==> src/rtl/multicycle_control_unit_if.sv <==
// Control-unit bus: opcode and memory handshake in, datapath control lines out.
// The control unit attaches through the slave modport; the driver of the datapath side uses master.
interface multicycle_control_unit_if;
  logic [3:0] opcode;
  logic       MemReady;
  logic       RegDst;
  logic       Branch;
  logic       MemRead;
  logic       MemWrite;
  logic       RegWrite;
  logic       MemToReg;
  logic       ALUSrc;
  logic [1:0] ALUOp;
  logic       PCWrite;
  logic       IRWrite;
  logic       Halted;
  logic       BusError;
  logic       IllegalOp;
  logic [3:0] state;

  modport master (
    output opcode, MemReady,
    input  RegDst, Branch, MemRead, MemWrite, RegWrite, MemToReg, ALUSrc,
           ALUOp, PCWrite, IRWrite, Halted, BusError, IllegalOp, state
  );

  modport slave (
    input  opcode, MemReady,
    output RegDst, Branch, MemRead, MemWrite, RegWrite, MemToReg, ALUSrc,
           ALUOp, PCWrite, IRWrite, Halted, BusError, IllegalOp, state
  );
endinterface

==> src/rtl/multicycle_control_unit.sv <==
// Moore multi-cycle control FSM for the 24-bit CPU: fetch/decode/execute/memory/writeback
// sequencing with a bounded data-memory wait that traps to a sticky bus-error state.
module multicycle_control_unit #(
  parameter int unsigned MEM_WAIT_MAX = 15
) (
  input logic                         Clock,
  input logic                         Reset,
  multicycle_control_unit_if.slave    bus
);

  typedef enum logic [3:0] {
    S_RST    = 4'd0,
    S_FETCH  = 4'd1,
    S_DECODE = 4'd2,
    S_EXEC_R = 4'd3,
    S_EXEC_I = 4'd4,
    S_MEM_RD = 4'd5,
    S_MEM_WB = 4'd6,
    S_MEM_WR = 4'd7,
    S_BRANCH = 4'd8,
    S_HALT   = 4'd9,
    S_ERROR  = 4'd10
  } state_t;

  localparam logic [3:0] OP_RTYPE = 4'b0000;
  localparam logic [3:0] OP_ADDI  = 4'b0001;
  localparam logic [3:0] OP_ANDI  = 4'b0010;
  localparam logic [3:0] OP_LW    = 4'b0011;
  localparam logic [3:0] OP_SW    = 4'b0100;
  localparam logic [3:0] OP_BEQ   = 4'b0101;
  localparam logic [3:0] OP_HALT  = 4'b1111;

  localparam logic [7:0] WAIT_LAST = 8'(MEM_WAIT_MAX - 1);

  state_t     state_q, state_d;
  logic [7:0] wait_q, wait_d;
  logic [3:0] op_q, op_d;
  logic       illegal_q, illegal_d;

  always_ff @(posedge Clock) begin
    if (Reset) begin
      state_q   <= S_RST;
      wait_q    <= '0;
      op_q      <= '0;
      illegal_q <= 1'b0;
    end else begin
      state_q   <= state_d;
      wait_q    <= wait_d;
      op_q      <= op_d;
      illegal_q <= illegal_d;
    end
  end

  // The wait counter is zero outside the memory states, so every entry starts it fresh.
  always_comb begin
    state_d   = state_q;
    wait_d    = '0;
    op_d      = op_q;
    illegal_d = 1'b0;
    case (state_q)
      S_RST:    state_d = S_FETCH;
      S_FETCH:  state_d = S_DECODE;
      S_DECODE: begin
        op_d = bus.opcode;
        case (bus.opcode)
          OP_RTYPE:         state_d = S_EXEC_R;
          OP_ADDI, OP_ANDI: state_d = S_EXEC_I;
          OP_LW:            state_d = S_MEM_RD;
          OP_SW:            state_d = S_MEM_WR;
          OP_BEQ:           state_d = S_BRANCH;
          OP_HALT:          state_d = S_HALT;
          default: begin
            state_d   = S_FETCH;
            illegal_d = 1'b1;
          end
        endcase
      end
      S_EXEC_R, S_EXEC_I, S_BRANCH, S_MEM_WB: state_d = S_FETCH;
      S_MEM_RD: begin
        if (bus.MemReady)           state_d = S_MEM_WB;
        else if (wait_q == WAIT_LAST) state_d = S_ERROR;
        else                        wait_d  = wait_q + 8'd1;
      end
      S_MEM_WR: begin
        if (bus.MemReady)           state_d = S_FETCH;
        else if (wait_q == WAIT_LAST) state_d = S_ERROR;
        else                        wait_d  = wait_q + 8'd1;
      end
      S_HALT:   state_d = S_HALT;
      S_ERROR:  state_d = S_ERROR;
      default:  state_d = S_RST;
    endcase
  end

  logic       reg_dst, branch, mem_read, mem_write, reg_write, mem_to_reg, alu_src;
  logic [1:0] alu_op;
  logic       pc_write, ir_write, halted, bus_error;

  always_comb begin
    reg_dst    = 1'b0;
    branch     = 1'b0;
    mem_read   = 1'b0;
    mem_write  = 1'b0;
    reg_write  = 1'b0;
    mem_to_reg = 1'b0;
    alu_src    = 1'b0;
    alu_op     = 2'b00;
    pc_write   = 1'b0;
    ir_write   = 1'b0;
    halted     = 1'b0;
    bus_error  = 1'b0;
    case (state_q)
      S_FETCH: begin
        ir_write = 1'b1;
        pc_write = 1'b1;
      end
      S_EXEC_R: begin
        alu_op    = 2'b10;
        reg_dst   = 1'b1;
        reg_write = 1'b1;
      end
      S_EXEC_I: begin
        alu_src   = 1'b1;
        reg_write = 1'b1;
        alu_op    = (op_q == OP_ANDI) ? 2'b11 : 2'b00;
      end
      S_MEM_RD: begin
        alu_src  = 1'b1;
        mem_read = 1'b1;
      end
      S_MEM_WB: begin
        mem_read   = 1'b1;
        mem_to_reg = 1'b1;
        reg_write  = 1'b1;
        alu_src    = 1'b1;
      end
      S_MEM_WR: begin
        alu_src   = 1'b1;
        mem_write = 1'b1;
      end
      S_BRANCH: begin
        branch = 1'b1;
        alu_op = 2'b01;
      end
      S_HALT:  halted    = 1'b1;
      S_ERROR: bus_error = 1'b1;
      default: ;
    endcase
  end

  assign bus.RegDst    = reg_dst;
  assign bus.Branch    = branch;
  assign bus.MemRead   = mem_read;
  assign bus.MemWrite  = mem_write;
  assign bus.RegWrite  = reg_write;
  assign bus.MemToReg  = mem_to_reg;
  assign bus.ALUSrc    = alu_src;
  assign bus.ALUOp     = alu_op;
  assign bus.PCWrite   = pc_write;
  assign bus.IRWrite   = ir_write;
  assign bus.Halted    = halted;
  assign bus.BusError  = bus_error;
  assign bus.IllegalOp = illegal_q;
  assign bus.state     = state_q;

endmodule

==> src/flat_wrapper.sv <==
// flat-port wrapper written by rule: the top's interface ports become plain ports
module multicycle_control_unit_flat 
#(
  parameter int unsigned MEM_WAIT_MAX = 15
)
  (Clock, Reset, bus_opcode, bus_MemReady, bus_RegDst, bus_Branch, bus_MemRead, bus_MemWrite, bus_RegWrite, bus_MemToReg, bus_ALUSrc, bus_ALUOp, bus_PCWrite, bus_IRWrite, bus_Halted, bus_BusError, bus_IllegalOp, bus_state);
  multicycle_control_unit_if bus_i ();
  input logic Clock;
  input logic Reset;
  input wire logic [$bits(bus_i.opcode)-1:0] bus_opcode;
  input wire logic [$bits(bus_i.MemReady)-1:0] bus_MemReady;
  output wire logic [$bits(bus_i.RegDst)-1:0] bus_RegDst;
  output wire logic [$bits(bus_i.Branch)-1:0] bus_Branch;
  output wire logic [$bits(bus_i.MemRead)-1:0] bus_MemRead;
  output wire logic [$bits(bus_i.MemWrite)-1:0] bus_MemWrite;
  output wire logic [$bits(bus_i.RegWrite)-1:0] bus_RegWrite;
  output wire logic [$bits(bus_i.MemToReg)-1:0] bus_MemToReg;
  output wire logic [$bits(bus_i.ALUSrc)-1:0] bus_ALUSrc;
  output wire logic [$bits(bus_i.ALUOp)-1:0] bus_ALUOp;
  output wire logic [$bits(bus_i.PCWrite)-1:0] bus_PCWrite;
  output wire logic [$bits(bus_i.IRWrite)-1:0] bus_IRWrite;
  output wire logic [$bits(bus_i.Halted)-1:0] bus_Halted;
  output wire logic [$bits(bus_i.BusError)-1:0] bus_BusError;
  output wire logic [$bits(bus_i.IllegalOp)-1:0] bus_IllegalOp;
  output wire logic [$bits(bus_i.state)-1:0] bus_state;
  assign bus_i.opcode = bus_opcode;
  assign bus_i.MemReady = bus_MemReady;
  assign bus_RegDst = bus_i.RegDst;
  assign bus_Branch = bus_i.Branch;
  assign bus_MemRead = bus_i.MemRead;
  assign bus_MemWrite = bus_i.MemWrite;
  assign bus_RegWrite = bus_i.RegWrite;
  assign bus_MemToReg = bus_i.MemToReg;
  assign bus_ALUSrc = bus_i.ALUSrc;
  assign bus_ALUOp = bus_i.ALUOp;
  assign bus_PCWrite = bus_i.PCWrite;
  assign bus_IRWrite = bus_i.IRWrite;
  assign bus_Halted = bus_i.Halted;
  assign bus_BusError = bus_i.BusError;
  assign bus_IllegalOp = bus_i.IllegalOp;
  assign bus_state = bus_i.state;
  multicycle_control_unit #(.MEM_WAIT_MAX(MEM_WAIT_MAX)) u_core (.Clock(Clock), .Reset(Reset), .bus(bus_i));
endmodule
==> config.mk <==
export PLATFORM = ihp-sg13g2
export DESIGN_NAME = multicycle_control_unit_flat
export DESIGN_NICKNAME = d
export VERILOG_FILES = /design/src/rtl/multicycle_control_unit_if.sv /design/src/rtl/multicycle_control_unit.sv /design/src/flat_wrapper.sv
export SDC_FILE = /design/constraint.sdc
export NUM_CORES = 1
export LEC_CHECK = 0
export BUFFER_PORTS_ARGS = -buffer_cell sg13g2_buf_1
export CORE_MARGIN = 24
export CORE_UTILIZATION = 49
export CTS_CLUSTER_DIAMETER = 30
export CTS_CLUSTER_SIZE = 4
export DETAILED_ROUTE_END_ITERATION = 10
export HOLD_SLACK_MARGIN = 0.06
export PLACE_DENSITY = 0.76
export SLEW_MARGIN = 20
export SYNTH_ARGS = -nofsm -noshare
export SYNTH_HDL_FRONTEND = slang
export SYNTH_SLANG_ARGS = --single-unit
==> constraint.sdc <==
create_clock -name Clock -period 1.2 [get_ports Clock]
set_clock_uncertainty 0.2 [all_clocks]
set_input_delay 0.18 -clock Clock [delete_from_list [all_inputs] [get_ports Clock]]
set_output_delay 0.18 -clock Clock [all_outputs]
set_load 0.05 [all_outputs]
==> Word-level counts from Yosys, hierarchy flattened <==
Index checks and enable logic that the tools add are counted.
{ "totals": {"ff_bits": 17, "out_inout_bits": 18, "inputBits": 7, "word_cells": 54} }
{ "op_classes": {"bitwise_logic": 2, "n_reduce_logical": 11, "n_eq_ne": 18, "n_addsub": 1, "n_mux": 18} }
{ "op_table": {"columns": ["op", "n"], "rows": [
  ["one-hot mux 4 bit (7 select lines)", 1],
  ["== test 4 x 3 -> 1 bit (second input constant)", 6],
  ["one-hot mux 4 bit (6 select lines)", 1],
  ["== test 4 x 2 -> 1 bit (second input constant)", 5],
  ["== test 4 bit (second input constant)", 4],
  ["2-to-1 mux 4 bit", 3],
  ["2-to-1 mux 1 bit", 11],
  ["adder 8 x 1 -> 8 bit (second input constant)", 1],
  ["== test 4 x 1 -> 1 bit (second input constant)", 2],
  ["== test 8 x 4 -> 1 bit (second input constant)", 1],
  ["zero test 4 bit", 2],
  ["OR reduction 2 bit", 4],
  ["OR reduction 4 bit", 2],
  ["OR reduction 7 bit", 1],
  ["one-hot mux 2 bit (3 select lines)", 1],
  ["OR reduction 5 bit", 1],
  ["OR reduction 3 bit", 1],
  ["2-to-1 mux 2 bit", 1],
  ["inverter 1 bit", 2]
]} }

==> Longest topological paths before layout <==
Gate-level depths: netlist (run 1).
{ "logic_depth": {"word_depth": 4, "ltp_mapped": 7, "ltp_nobuf": 5} }

==> Worst setup path after synthesis (run 1) <==
No wires, ideal clock.
{ "synth_path": {"path_kind": "reg-to-output", "start": "register u_core.state_q[0], in the netlist u_core.bus.state[0]", "end": "output bus_ALUOp[0]", "required_time_ps": 820, "slack_ps": -376, "path_stages_with_launch": 5, "arrival_time_ps": 1196, "n_path_buf": 1, "cell_sequence": "dfrbpq_1 -> buf_2 -> nor2_1 -> nor2b_1 -> nand2b_1"} }
{ "synth_via": {"elab_chain_cells": 2, "word_cells_on_any_way": 4, "cone_classes": "eq/ne: 3; mux: 1"} }
{ "synth_rtl": {"columns": ["item", "line", "rtl"], "rows": [
  ["from (decl)", "multicycle_control_unit.sv:35", "state_t state_q, state_d;"],
  ["from (signal assigned)", "multicycle_control_unit.sv:47", "state_q <= state_d;"],
  ["== test 4 bit, or another cell as far along", "multicycle_control_unit.sv:112", "case (state_q)"],
  ["one-hot mux 2 bit (3 select lines) *", "multicycle_control_unit.sv:112", null],
  ["to (decl)", "flat_wrapper.sv:19", "output wire logic [$bits(bus_i.ALUOp)-1:0] bus_ALUOp;"]
]} }
Mark *: on every way between the ends. The rest lies on a longest branch, timed or not.

==> Final worst setup path (run 1) <==
{ "layout_path": {"start": "register u_core.state_q[3], in the netlist u_core.bus.state[3]", "end": "output bus_RegWrite"} }
{ "layout_via": {"elab_chain_cells": 3, "word_cells_on_any_way": 5, "cone_classes": "eq/ne: 3; mux: 1; reduce/logical: 1"} }
{ "layout_rtl": {"columns": ["item", "line", "rtl"], "rows": [
  ["== test 4 x 3 -> 1 bit or == test 4 x 2 -> 1 bit (tied branches)", "multicycle_control_unit.sv:112", null],
  ["OR reduction 3 bit (no line) *", null, null],
  ["2-to-1 mux 1 bit *", "multicycle_control_unit.sv:112", null],
  ["to (decl)", "flat_wrapper.sv:16", "output wire logic [$bits(bus_i.RegWrite)-1:0] bus_RegWrite;"]
]} }
Marks and branches as above.

==> results of run 1 <==
-- final cells by class --
class | instances | area (µm²)
Clock buffer | 5 | 45.4
Clock inverter | 3 | 16.3
Fill cell | 157 | 909
Inverter | 7 | 43.5
Multi-Input combinational cell | 98 | 1030
Sequential cell | 17 | 840
Tie cell | 17 | 123
Timing Repair Buffer | 63 | 800
-- logic make-up after synthesis --
group                     synth area share [%]
AOI/OAI and AO/OA                         10.2
buffers and inverters                     7.61
DFF                                       42.6
xor gates and xnor gates                  6.68
and+or+nand+nor                           32.6
other                                    0.371
-- metal layers --
metal	wire length, µm	part of all wire [%]
Metal5	0	0
Metal4	403	8.2
Metal2	2770	56
Metal3	1760	36
-- how the worst max path moves through the flow --
stage	end	slack, ns	cells past startpoint
finish	bus_RegWrite	-0.14	4
global route	bus_ALUOp[0]	-0.23	5
CTS	bus_ALUOp[0]	-0.08	5
detailed placement	u_core.wait_q[7]	0.03	5
global placement	u_core.wait_q[7]	0.06	5
floorplan	bus_RegWrite	-0.11	3
-- Yosys cell counts (all sizes together), types with 3 or more instances --
master,number,area [µm²]
nand3,5,45.4
buf,6,111
and2,3,27.2
nand2b,7,74.4
nand2,13,94.3
xor2,3,43.5
xnor2,6,87.1
nor2b,6,54.4
nor3,4,43.5
o21ai,7,63.5
inv,7,38.1
a21oi,12,109
nand4,3,32.7
nor2,19,167
dfrbpq,17,833
nor4,3,43.5
or2,3,27.2
-- flip-flops by register name, indices dropped and copies added (netlist names) --
register / cells
u_core.wait_q: 8
u_core.bus.state: 4
u_core.op_q: 4
u_core.bus.IllegalOp: 1
-- where the power goes --
part           total, mW  internal, mW  switching, mW
combinational      0.214        0.0972          0.117
clock              0.231        0.0904          0.140
sequential         0.790         0.780        0.00975
total               1.23         0.967          0.267
-- critical path: stages (launching register included) --
cell      delay, ns
dfrbpq_2       0.21
nand2b_2       0.17
buf_1          0.10
o21ai_1        0.14
buf_8          0.13
-- through the flow --
step | setup slack (ns) | total power, mW | setup TNS, ns | util, %
after floorplan | -0.110 | 0.920 | -0.494 | -
after global placement | 0.0588 | 0.959 | 0 | 63.4
after detailed placement | 0.0306 | 0.962 | 0 | 63.4
after CTS | -0.0764 | 1.21 | -0.527 | 72.7
after global routing | -0.226 | 1.27 | -3.66 | 76.1
final | -0.136 | 1.23 | -1.92 | 76.1
-- repair_timing --
action,CTS,global route
hold buffers,6,0
hold endpoints to repair,7,0
gates resized for setup,18,15
setup endpoints to repair,14,29
cloned,0,0
setup buffers,14,8
pin swaps,5,6
==> reports/metrics.cfg, run 1 <==
[route]
ant_nets = 0
drt_iter0_markers = 138
drt_first_pass_iters = 4
wire_per_inst_um = 23.5
routed-via-count = 1210
drcViolationCount = 0
drt-total-wl_mm = 4.93
vias_per_cell = 5.76

[power]
powerDensity_mw_per_mm2 = 426
p_leak_nw = 83.6
ir_drop_uv = 3910

[min_path]
hold_end = u_core.bus.IllegalOp
hold_path_depth = 3
hp-class = in -> reg
hold_path.startpoint = bus_opcode[1]

[clock_tree]
cts_buffer_depth = 2
path_clk_slew_ns = 0.07
cts.sinks = 17
numCtsBuffers = 5
ctsHtreeMaxLevel = 2
clk_latency_ns = 0.20
root_buffer = buf_2
cts_tree = done

[global_route]
top_usage_layer = Metal2
use_metal4_pct = 0.656
grt-ovfl-total = 0
antenna_found_initial = 0
globalRouteTotalUtil_pct = 5.02
grt_max_degree = 9
grt_pass1_wl_mm = 6.91
grt_pass1_vias = 1092
metal2_usage_pct = 14.3
grt_use_metal3_pct = 6.26

[finish]
stdcell_area_mm2 = 0.00289
antenna_cells = 0
area_growth_pct = 48.0
final_common_cell = buf_1
finalNonFillerCells = 210
drive_gt1_share_pct = 28.6
layout.cells.most_common_list = 32 x buf_1, 17 x tiehi, 16 x buf_8, 13 x dfrbpq_1
nets = 216

[yosys]
synthesis.area_mm2 = 0.00196
yosysSeqAreaShare_pct = 42.6
synth_cell_types = 28
synth_flop_cell = dfrbpq_1
ys_ff_latch = 17
avgSynthCellArea_um2 = 15.2
ys.warnings.count = 1
synthCells = 129

[sta]
hold_violations = 0
drv_slew = 0
period_needed_ns = 1.34
rsz0062_at_grt = yes
whs_ns = 0.0956
fin_ws_ns = -0.136
worstMarginPinSlew_ns = 0.228
setup_violations = 22
max_freq_mhz = 748
slew_headroom_pct = 90.9
drv_fanout = 0
period_share_pct = 111

[die]
ios = 25
coreArea_mm2 = 0.00380
placementRows = 16
die_y_um = 111
fp.dieW_um = 111
nWellTaps = 0
start_util_pct = 51.4
dieArea_mm2 = 0.0124

[worst_setup_path]
crit_arrival_ns = 0.96
crit_path_max_fanout = 5
reg2reg_depth = 8
rr_endpoint = u_core.wait_q[7]
crit_path_start = u_core.bus.state[3]
cp-start-kind = flop
regToRegStartpoint = u_core.bus.state[3]
end_kind = output pin
crit_type = reg -> out
crit_required_ns = 0.82
reg2reg_slack_ns = -0.13

[flow_run]
drv_cap = 0

[placed_design]
placed_area_mm2 = 0.00241
port_buffers = 24
dp_hpwl_mm = 3.04
placed_cells = 175
gp_congestion = 0.528

[outcome]
violations = negative setup slack
outcome = complete, but fails checks

No activity file was read; power rests on OpenSTA's default activity.
==> run 2: changes to the inputs <==
==> constraint.sdc (replaced) <==
create_clock -name Clock -period 1.1 [get_ports Clock]
set_clock_uncertainty 0.2 [all_clocks]
set_input_delay 0.165 -clock Clock [delete_from_list [all_inputs] [get_ports Clock]]
set_output_delay 0.165 -clock Clock [all_outputs]
set_load 0.05 [all_outputs]
==> run 2 against run 1 <==
  * Register-to-register slack worse by 0.02 ns
  * Power up 11%
  * Global-route usage up 0.48 points
  * The flow still finishes with violations (negative setup slack)
  * Largest power group unchanged
  * First-iteration DRC count up 25%
  * Largest cell class unchanged
  * Worst hold slack better by 0.0071 ns
  * Combinational power up 18%
  * Sequential share of layout area down 1.4 points
  * Clock power up 14%
  * Sequential power up 9.0%
  * Flip-flop and latch count unchanged
  * Critical path type unchanged
  * Critical endpoint is now bus_ALUOp[0]
==> reports/metrics.cfg, run 2 (synthesized netlist as in run 1, its figures left out) <==
[power]
p_int_mw = 1.06
p_switching_mw = 0.312
pwr-share-comb_pct = 18.3
ir_drop_uv = 6950
p_leak_nw = 78.2
seq_power_share_pct = 62.6
p_clk_share_pct = 19.1
p_sw_share_pct = 22.7
powerDensity_mw_per_mm2 = 449

[sta]
max_freq_mhz = 724
drv_fanout = 0
rsz0062_at_grt = yes
drv_slew = 0
fin_ws_ns = -0.281
slew_headroom_pct = 91.0
hold_violations = 0
period_share_pct = 126
setup_violations = 27
worstMarginPinSlew_ns = 0.225
period_needed_ns = 1.38

[route]
drt_first_pass_iters = 4
wl_metal2_mm = 2.96
routed-via-count = 1262
wl_metal3_mm = 1.96
ant_nets = 0
wl_metal4_um = 430
vias_per_cell = 5.68
drt_iter0_markers = 173
drcViolationCount = 0
wire_per_inst_um = 24.1
drt-total-wl_mm = 5.35

[worst_setup_path]
cp-start-kind = flop
end_kind = output pin
reg2reg_depth = 7
crit_path_max_fanout = 4
reg2reg_slack_ns = -0.15
rr_endpoint = u_core.wait_q[6]
regToRegStartpoint = u_core.bus.state[3]
crit_arrival_ns = 1.02
crit_type = reg -> out
crit_required_ns = 0.73

[die]
ios = 25
fp.dieW_um = 111
nWellTaps = 0
dieArea_mm2 = 0.0124
coreArea_mm2 = 0.00380
die_y_um = 111
placementRows = 16
start_util_pct = 51.4

[global_route]
antenna_found_initial = 0
grt_pass1_vias = 1162
globalRouteTotalUtil_pct = 5.50
grt_pass1_wl_mm = 7.39
grt_max_degree = 9
grt-ovfl-total = 0

[finish]
nets = 228
antenna_cells = 0
area_growth_pct = 56.7
nFillCells = 134
final_common_cell = buf_1
finish.utilization_pct = 80.6
stdcell_area_mm2 = 0.00306
layout.cells.most_common_list = 40 x buf_1, 17 x tiehi, 16 x buf_2, 16 x buf_8, 14 x nor2_2
drive_gt1_share_pct = 35.1
largest_reg_flops = 8
regMostFlops = u_core.wait_q

[flow_run]
drv_cap = 0

[clock_tree]
path_clk_slew_ns = 0.07
root_buffer = buf_2
cts.sinks = 17
cts_tree = done
ctsHtreeMaxLevel = 2
cts_buffer_depth = 2
numCtsBuffers = 5
clk_latency_ns = 0.20

[placed_design]
dp_slack_ns = -0.0180
port_buffers = 24
gp_congestion = 0.541
placed_area_mm2 = 0.00254
dp_hpwl_mm = 3.13

[outcome]
outcome = complete, but fails checks
violations = negative setup slack

[min_path]
hold_path_depth = 4
hold_path.startpoint = bus_opcode[1]
hold_end = u_core.op_q[1]
hp-class = in -> reg

==> run 2: changes by cell type in the layout (fill, tap and decap cells not counted), sizes merged <==
| cell | previous run | this run |
|---|---|---|
| buf | 62 | 75 |
| dlygate4sd3 | 6 | 5 |
==> run 2: cell type report <==
cell class,count,area [µm²],share of cell area (%)
clock buffer,5,45.4,1.48
clock inverter,3,16.3,0.533
inverter,7,45.4,1.48
multi-input combinational,98,1070,34.8
sequential,17,846,27.6
tie,17,123,4.03
timing repair buffer,75,924,30.1
==> run 2: power by group through the flow <==
stage	combinational, mW	sequential, mW	clock, mW
2_1_floorplan	0.123	0.885	0
3_3_place_gp	0.176	0.876	0
3_5_place_dp	0.179	0.876	0
4_1_cts	0.210	0.860	0.252
5_1_grt	0.267	0.860	0.292
6_report	0.252	0.861	0.263
==> run 2: worst max-delay path, stage by stage, from the launching register on <==
cell and delay [ns]:
dfrbpq_2 0.22, nand2b_2 0.16, inv_4 0.06, nand3_1 0.16
nand2b_1 0.11, buf_8 0.11
==> run 2: timing repair <==
item / in CTS / in global routing
endpoints found under the setup margin: 25 / 29
resized for setup: 18 / 21
pin swaps: 9 / 14
setup buffers: 13 / 15
endpoints found under the hold margin: 6 / 0
hold buffers: 5 / 0
==> run 2: per-layer routing <==
layer / part of all wire, % / up-vias / global-route usage, %
Metal1: - / 605 / -
Metal2: 55 / 578 / 15.8
Metal3: 37 / 77 / 7.02
Metal4: 8.0 / 2 / 0.347
Metal5: 0.11 / - / 0
==> run 2: per-stage QoR <==
step                      cells  power, mW  hold slack (ns)  setup TNS [ns]
after floorplan             145       1.01           0.0642           -2.04
after global placement      182       1.05           0.0918               0
after detailed placement    182       1.06           0.0947          -0.112
after CTS                   208       1.32           0.0741           -1.97
after global routing        222       1.42            0.116           -5.23
final                       222       1.38            0.103           -3.48
==> run 2: worst max path at each step <==
stage                             start             endpoint  slack, ns  depth (start not counted)
floorplan           u_core.bus.state[3]         bus_RegWrite      -0.20                          3
global placement       u_core.wait_q[1]     u_core.wait_q[7]      0.002                          5
detailed placement  u_core.bus.state[1]  u_core.bus.state[2]      -0.02                          5
CTS                 u_core.bus.state[3]         bus_RegWrite      -0.15                          4
global route        u_core.bus.state[3]         bus_ALUOp[0]      -0.33                          5
finish              u_core.bus.state[3]         bus_ALUOp[0]      -0.28                          5
==> run 3: changes to the inputs <==
--- a/config.mk
+++ b/config.mk
@@ -7,12 +7,11 @@
 export LEC_CHECK = 0
 export BUFFER_PORTS_ARGS = -buffer_cell sg13g2_buf_1
 export CORE_MARGIN = 24
-export CORE_UTILIZATION = 49
+export CORE_UTILIZATION = 45
 export CTS_CLUSTER_DIAMETER = 30
-export CTS_CLUSTER_SIZE = 4
 export DETAILED_ROUTE_END_ITERATION = 10
 export HOLD_SLACK_MARGIN = 0.06
-export PLACE_DENSITY = 0.76
+export PLACE_DENSITY = 0.68
 export SLEW_MARGIN = 20
 export SYNTH_ARGS = -nofsm -noshare
 export SYNTH_HDL_FRONTEND = slang
==> constraint.sdc (replaced) <==
create_clock -name Clock -period 1.69 [get_ports Clock]
set_clock_uncertainty 0.2 [all_clocks]
set_input_delay 0.2535 -clock Clock [delete_from_list [all_inputs] [get_ports Clock]]
set_output_delay 0.2535 -clock Clock [all_outputs]
set_load 0.05 [all_outputs]
==> run 3 against run 2 <==
  * The run now ends clean
  * Sequential power decreased by 35%
  * Cell count down 20%
  * First-iteration DRC count fell by 62%
  * Critical path depth down 1
  * Sequential share of layout area grew 9.5 points
  * Final area shrank 27%
  * Clock-buffer cell count is the same
  * Combinational power shrank 62%
  * Global-route usage fell by 1.3 points
  * Clock power fell by 41%
  * Register-to-register slack better by 0.53 ns
  * Critical path type unchanged
==> reports/metrics.cfg, run 3 (synthesized netlist as in run 1, its figures left out) <==
[sta]
tns_ns = 0
period_needed_ns = 1.52
period_share_pct = 90.0
rsz0062_at_grt = no
hold_violations = 0
drv_fanout = 0
worstMarginPinSlew_ns = 0.236
slew_headroom_pct = 90.6
drv_slew = 0
setup_violations = 0
max_freq_mhz = 658

[worst_setup_path]
reg2reg_depth = 5
end_kind = output pin
rr_endpoint = u_core.wait_q[6]
crit_arrival_ns = 1.07
crit_path_max_fanout = 7
crit_path_start = u_core.bus.state[0]
crit_type = reg -> out
cp-start-kind = flop
reg2reg_slack_ns = 0.38
crit_required_ns = 1.24
regToRegStartpoint = u_core.wait_q[0]

[global_route]
grt_pass1_vias = 961
antenna_found_initial = 0
grt_max_degree = 9
grt-ovfl-total = 0
grt_pass1_wl_mm = 5.78
globalRouteTotalUtil_pct = 4.20

[die]
placementRows = 16
ios = 25
fp.dieW_um = 114
nWellTaps = 0
coreArea_mm2 = 0.00398
dieArea_mm2 = 0.0130
die_y_um = 114
start_util_pct = 49.2

[clock_tree]
cts_setup_buffers = 0
numCtsBuffers = 5
ctsResizeCount = 0
cts_tree = done
cts.sinks = 17
cts_buffer_depth = 2
ctsHtreeMaxLevel = 2
clk_latency_ns = 0.19
root_buffer = buf_2
path_clk_slew_ns = 0.05
hold_buffers = 0

[route]
routed-via-count = 942
wl_metal2_mm = 1.97
wl_metal3_mm = 1.56
drcViolationCount = 0
drt_iter0_markers = 66
wire_per_inst_um = 20.2
ant_nets = 0
vias_per_cell = 5.32
drt_first_pass_iters = 4
wl_metal4_um = 48
drt-total-wl_mm = 3.58

[finish]
antenna_cells = 0
largest_reg_flops = 8
regMostFlops = u_core.wait_q
nets = 183
final_common_cell = buf_1
area_growth_pct = 14.7
nFillCells = 241
seqCellArea_um2 = 833
layout.cells.most_common_list = 29 x buf_1, 17 x dfrbpq_1, 17 x tiehi, 13 x nand2_1, 12 x a21oi_1
drive_gt1_share_pct = 10.2
multi_input_area_um2 = 967
stdcell_area_mm2 = 0.00224

[power]
p_switching_mw = 0.164
p_leak_nw = 112
pwr-share-comb_pct = 11.7
powerDensity_mw_per_mm2 = 360
p_sw_share_pct = 20.3
p_clk_share_pct = 19.3
p_int_mw = 0.643
seq_power_share_pct = 69.0
ir_drop_uv = 3160

[placed_design]
placed_area_mm2 = 0.00218
gp_congestion = 0.493
dp_hpwl_mm = 2.94
port_buffers = 24

[min_path]
hold_path.startpoint = Reset
hold_end = u_core.bus.state[0]
hold_path_depth = 2
hp-class = in -> reg

[outcome]
outcome = complete, no violations

[flow_run]
drv_cap = 0

[run 3: how the worst max path moves through the flow]
| stage | cells after the start | end |
|---|---|---|
| finish | 4 | bus_IRWrite |
| global route | 5 | bus_ALUOp[0] |
| CTS | 5 | bus_ALUOp[0] |
| detailed placement | 5 | bus_ALUOp[0] |
| global placement | 5 | bus_ALUOp[0] |
| floorplan | 4 | bus_ALUOp[0] |
[run 3: critical path, cell delays in order (launching register included)]
cell	delay, ns
dfrbpq_1	0.24
buf_1	0.16
nor2b_1	0.15
and2_1	0.12
buf_1	0.22
[run 3: layout make-up]
type                    instances  share of cell area (%)
clock buffers                   5                    2.02
clock inverters                 3                   0.728
inverters                       7                    1.70
multi-input cells              98                    43.1
flip-flops and latches         17                    37.1
tie cells                      17                    5.50
repair buffers                 30                    9.79
[run 3: power groups by stage]
stage	Sequential (mW)	Combinational, mW	Clock [mW]
3_3_place_gp	0.566	0.0928	0
3_5_place_dp	0.566	0.0937	0
4_1_cts	0.556	0.0939	0.164
2_1_floorplan	0.574	0.0670	0
5_1_grt	0.556	0.104	0.179
6_report	0.557	0.0946	0.156
[run 3: per-stage QoR]
step	total power, mW	cells	setup slack, ns	utilization (%)	hold WS, ns
final	0.808	177	0.169	56.4	0.0721
after global routing	0.839	177	0.0456	56.4	0.0843
after CTS	0.814	177	0.0913	56.3	0.0744
after global placement	0.659	169	0.361	54.8	0.0877
after detailed placement	0.660	169	0.319	54.8	0.0981
after floorplan	0.641	145	0.0408	-	0.0725
[run 3: metal layers]
metal   vias up  track usage (%)  share of wire [%]
Metal5        -                0                  0
Metal4        0                0                1.3
Metal3       14             6.41                 44
Metal2      414             11.0                 55
Metal1      514                -                  -
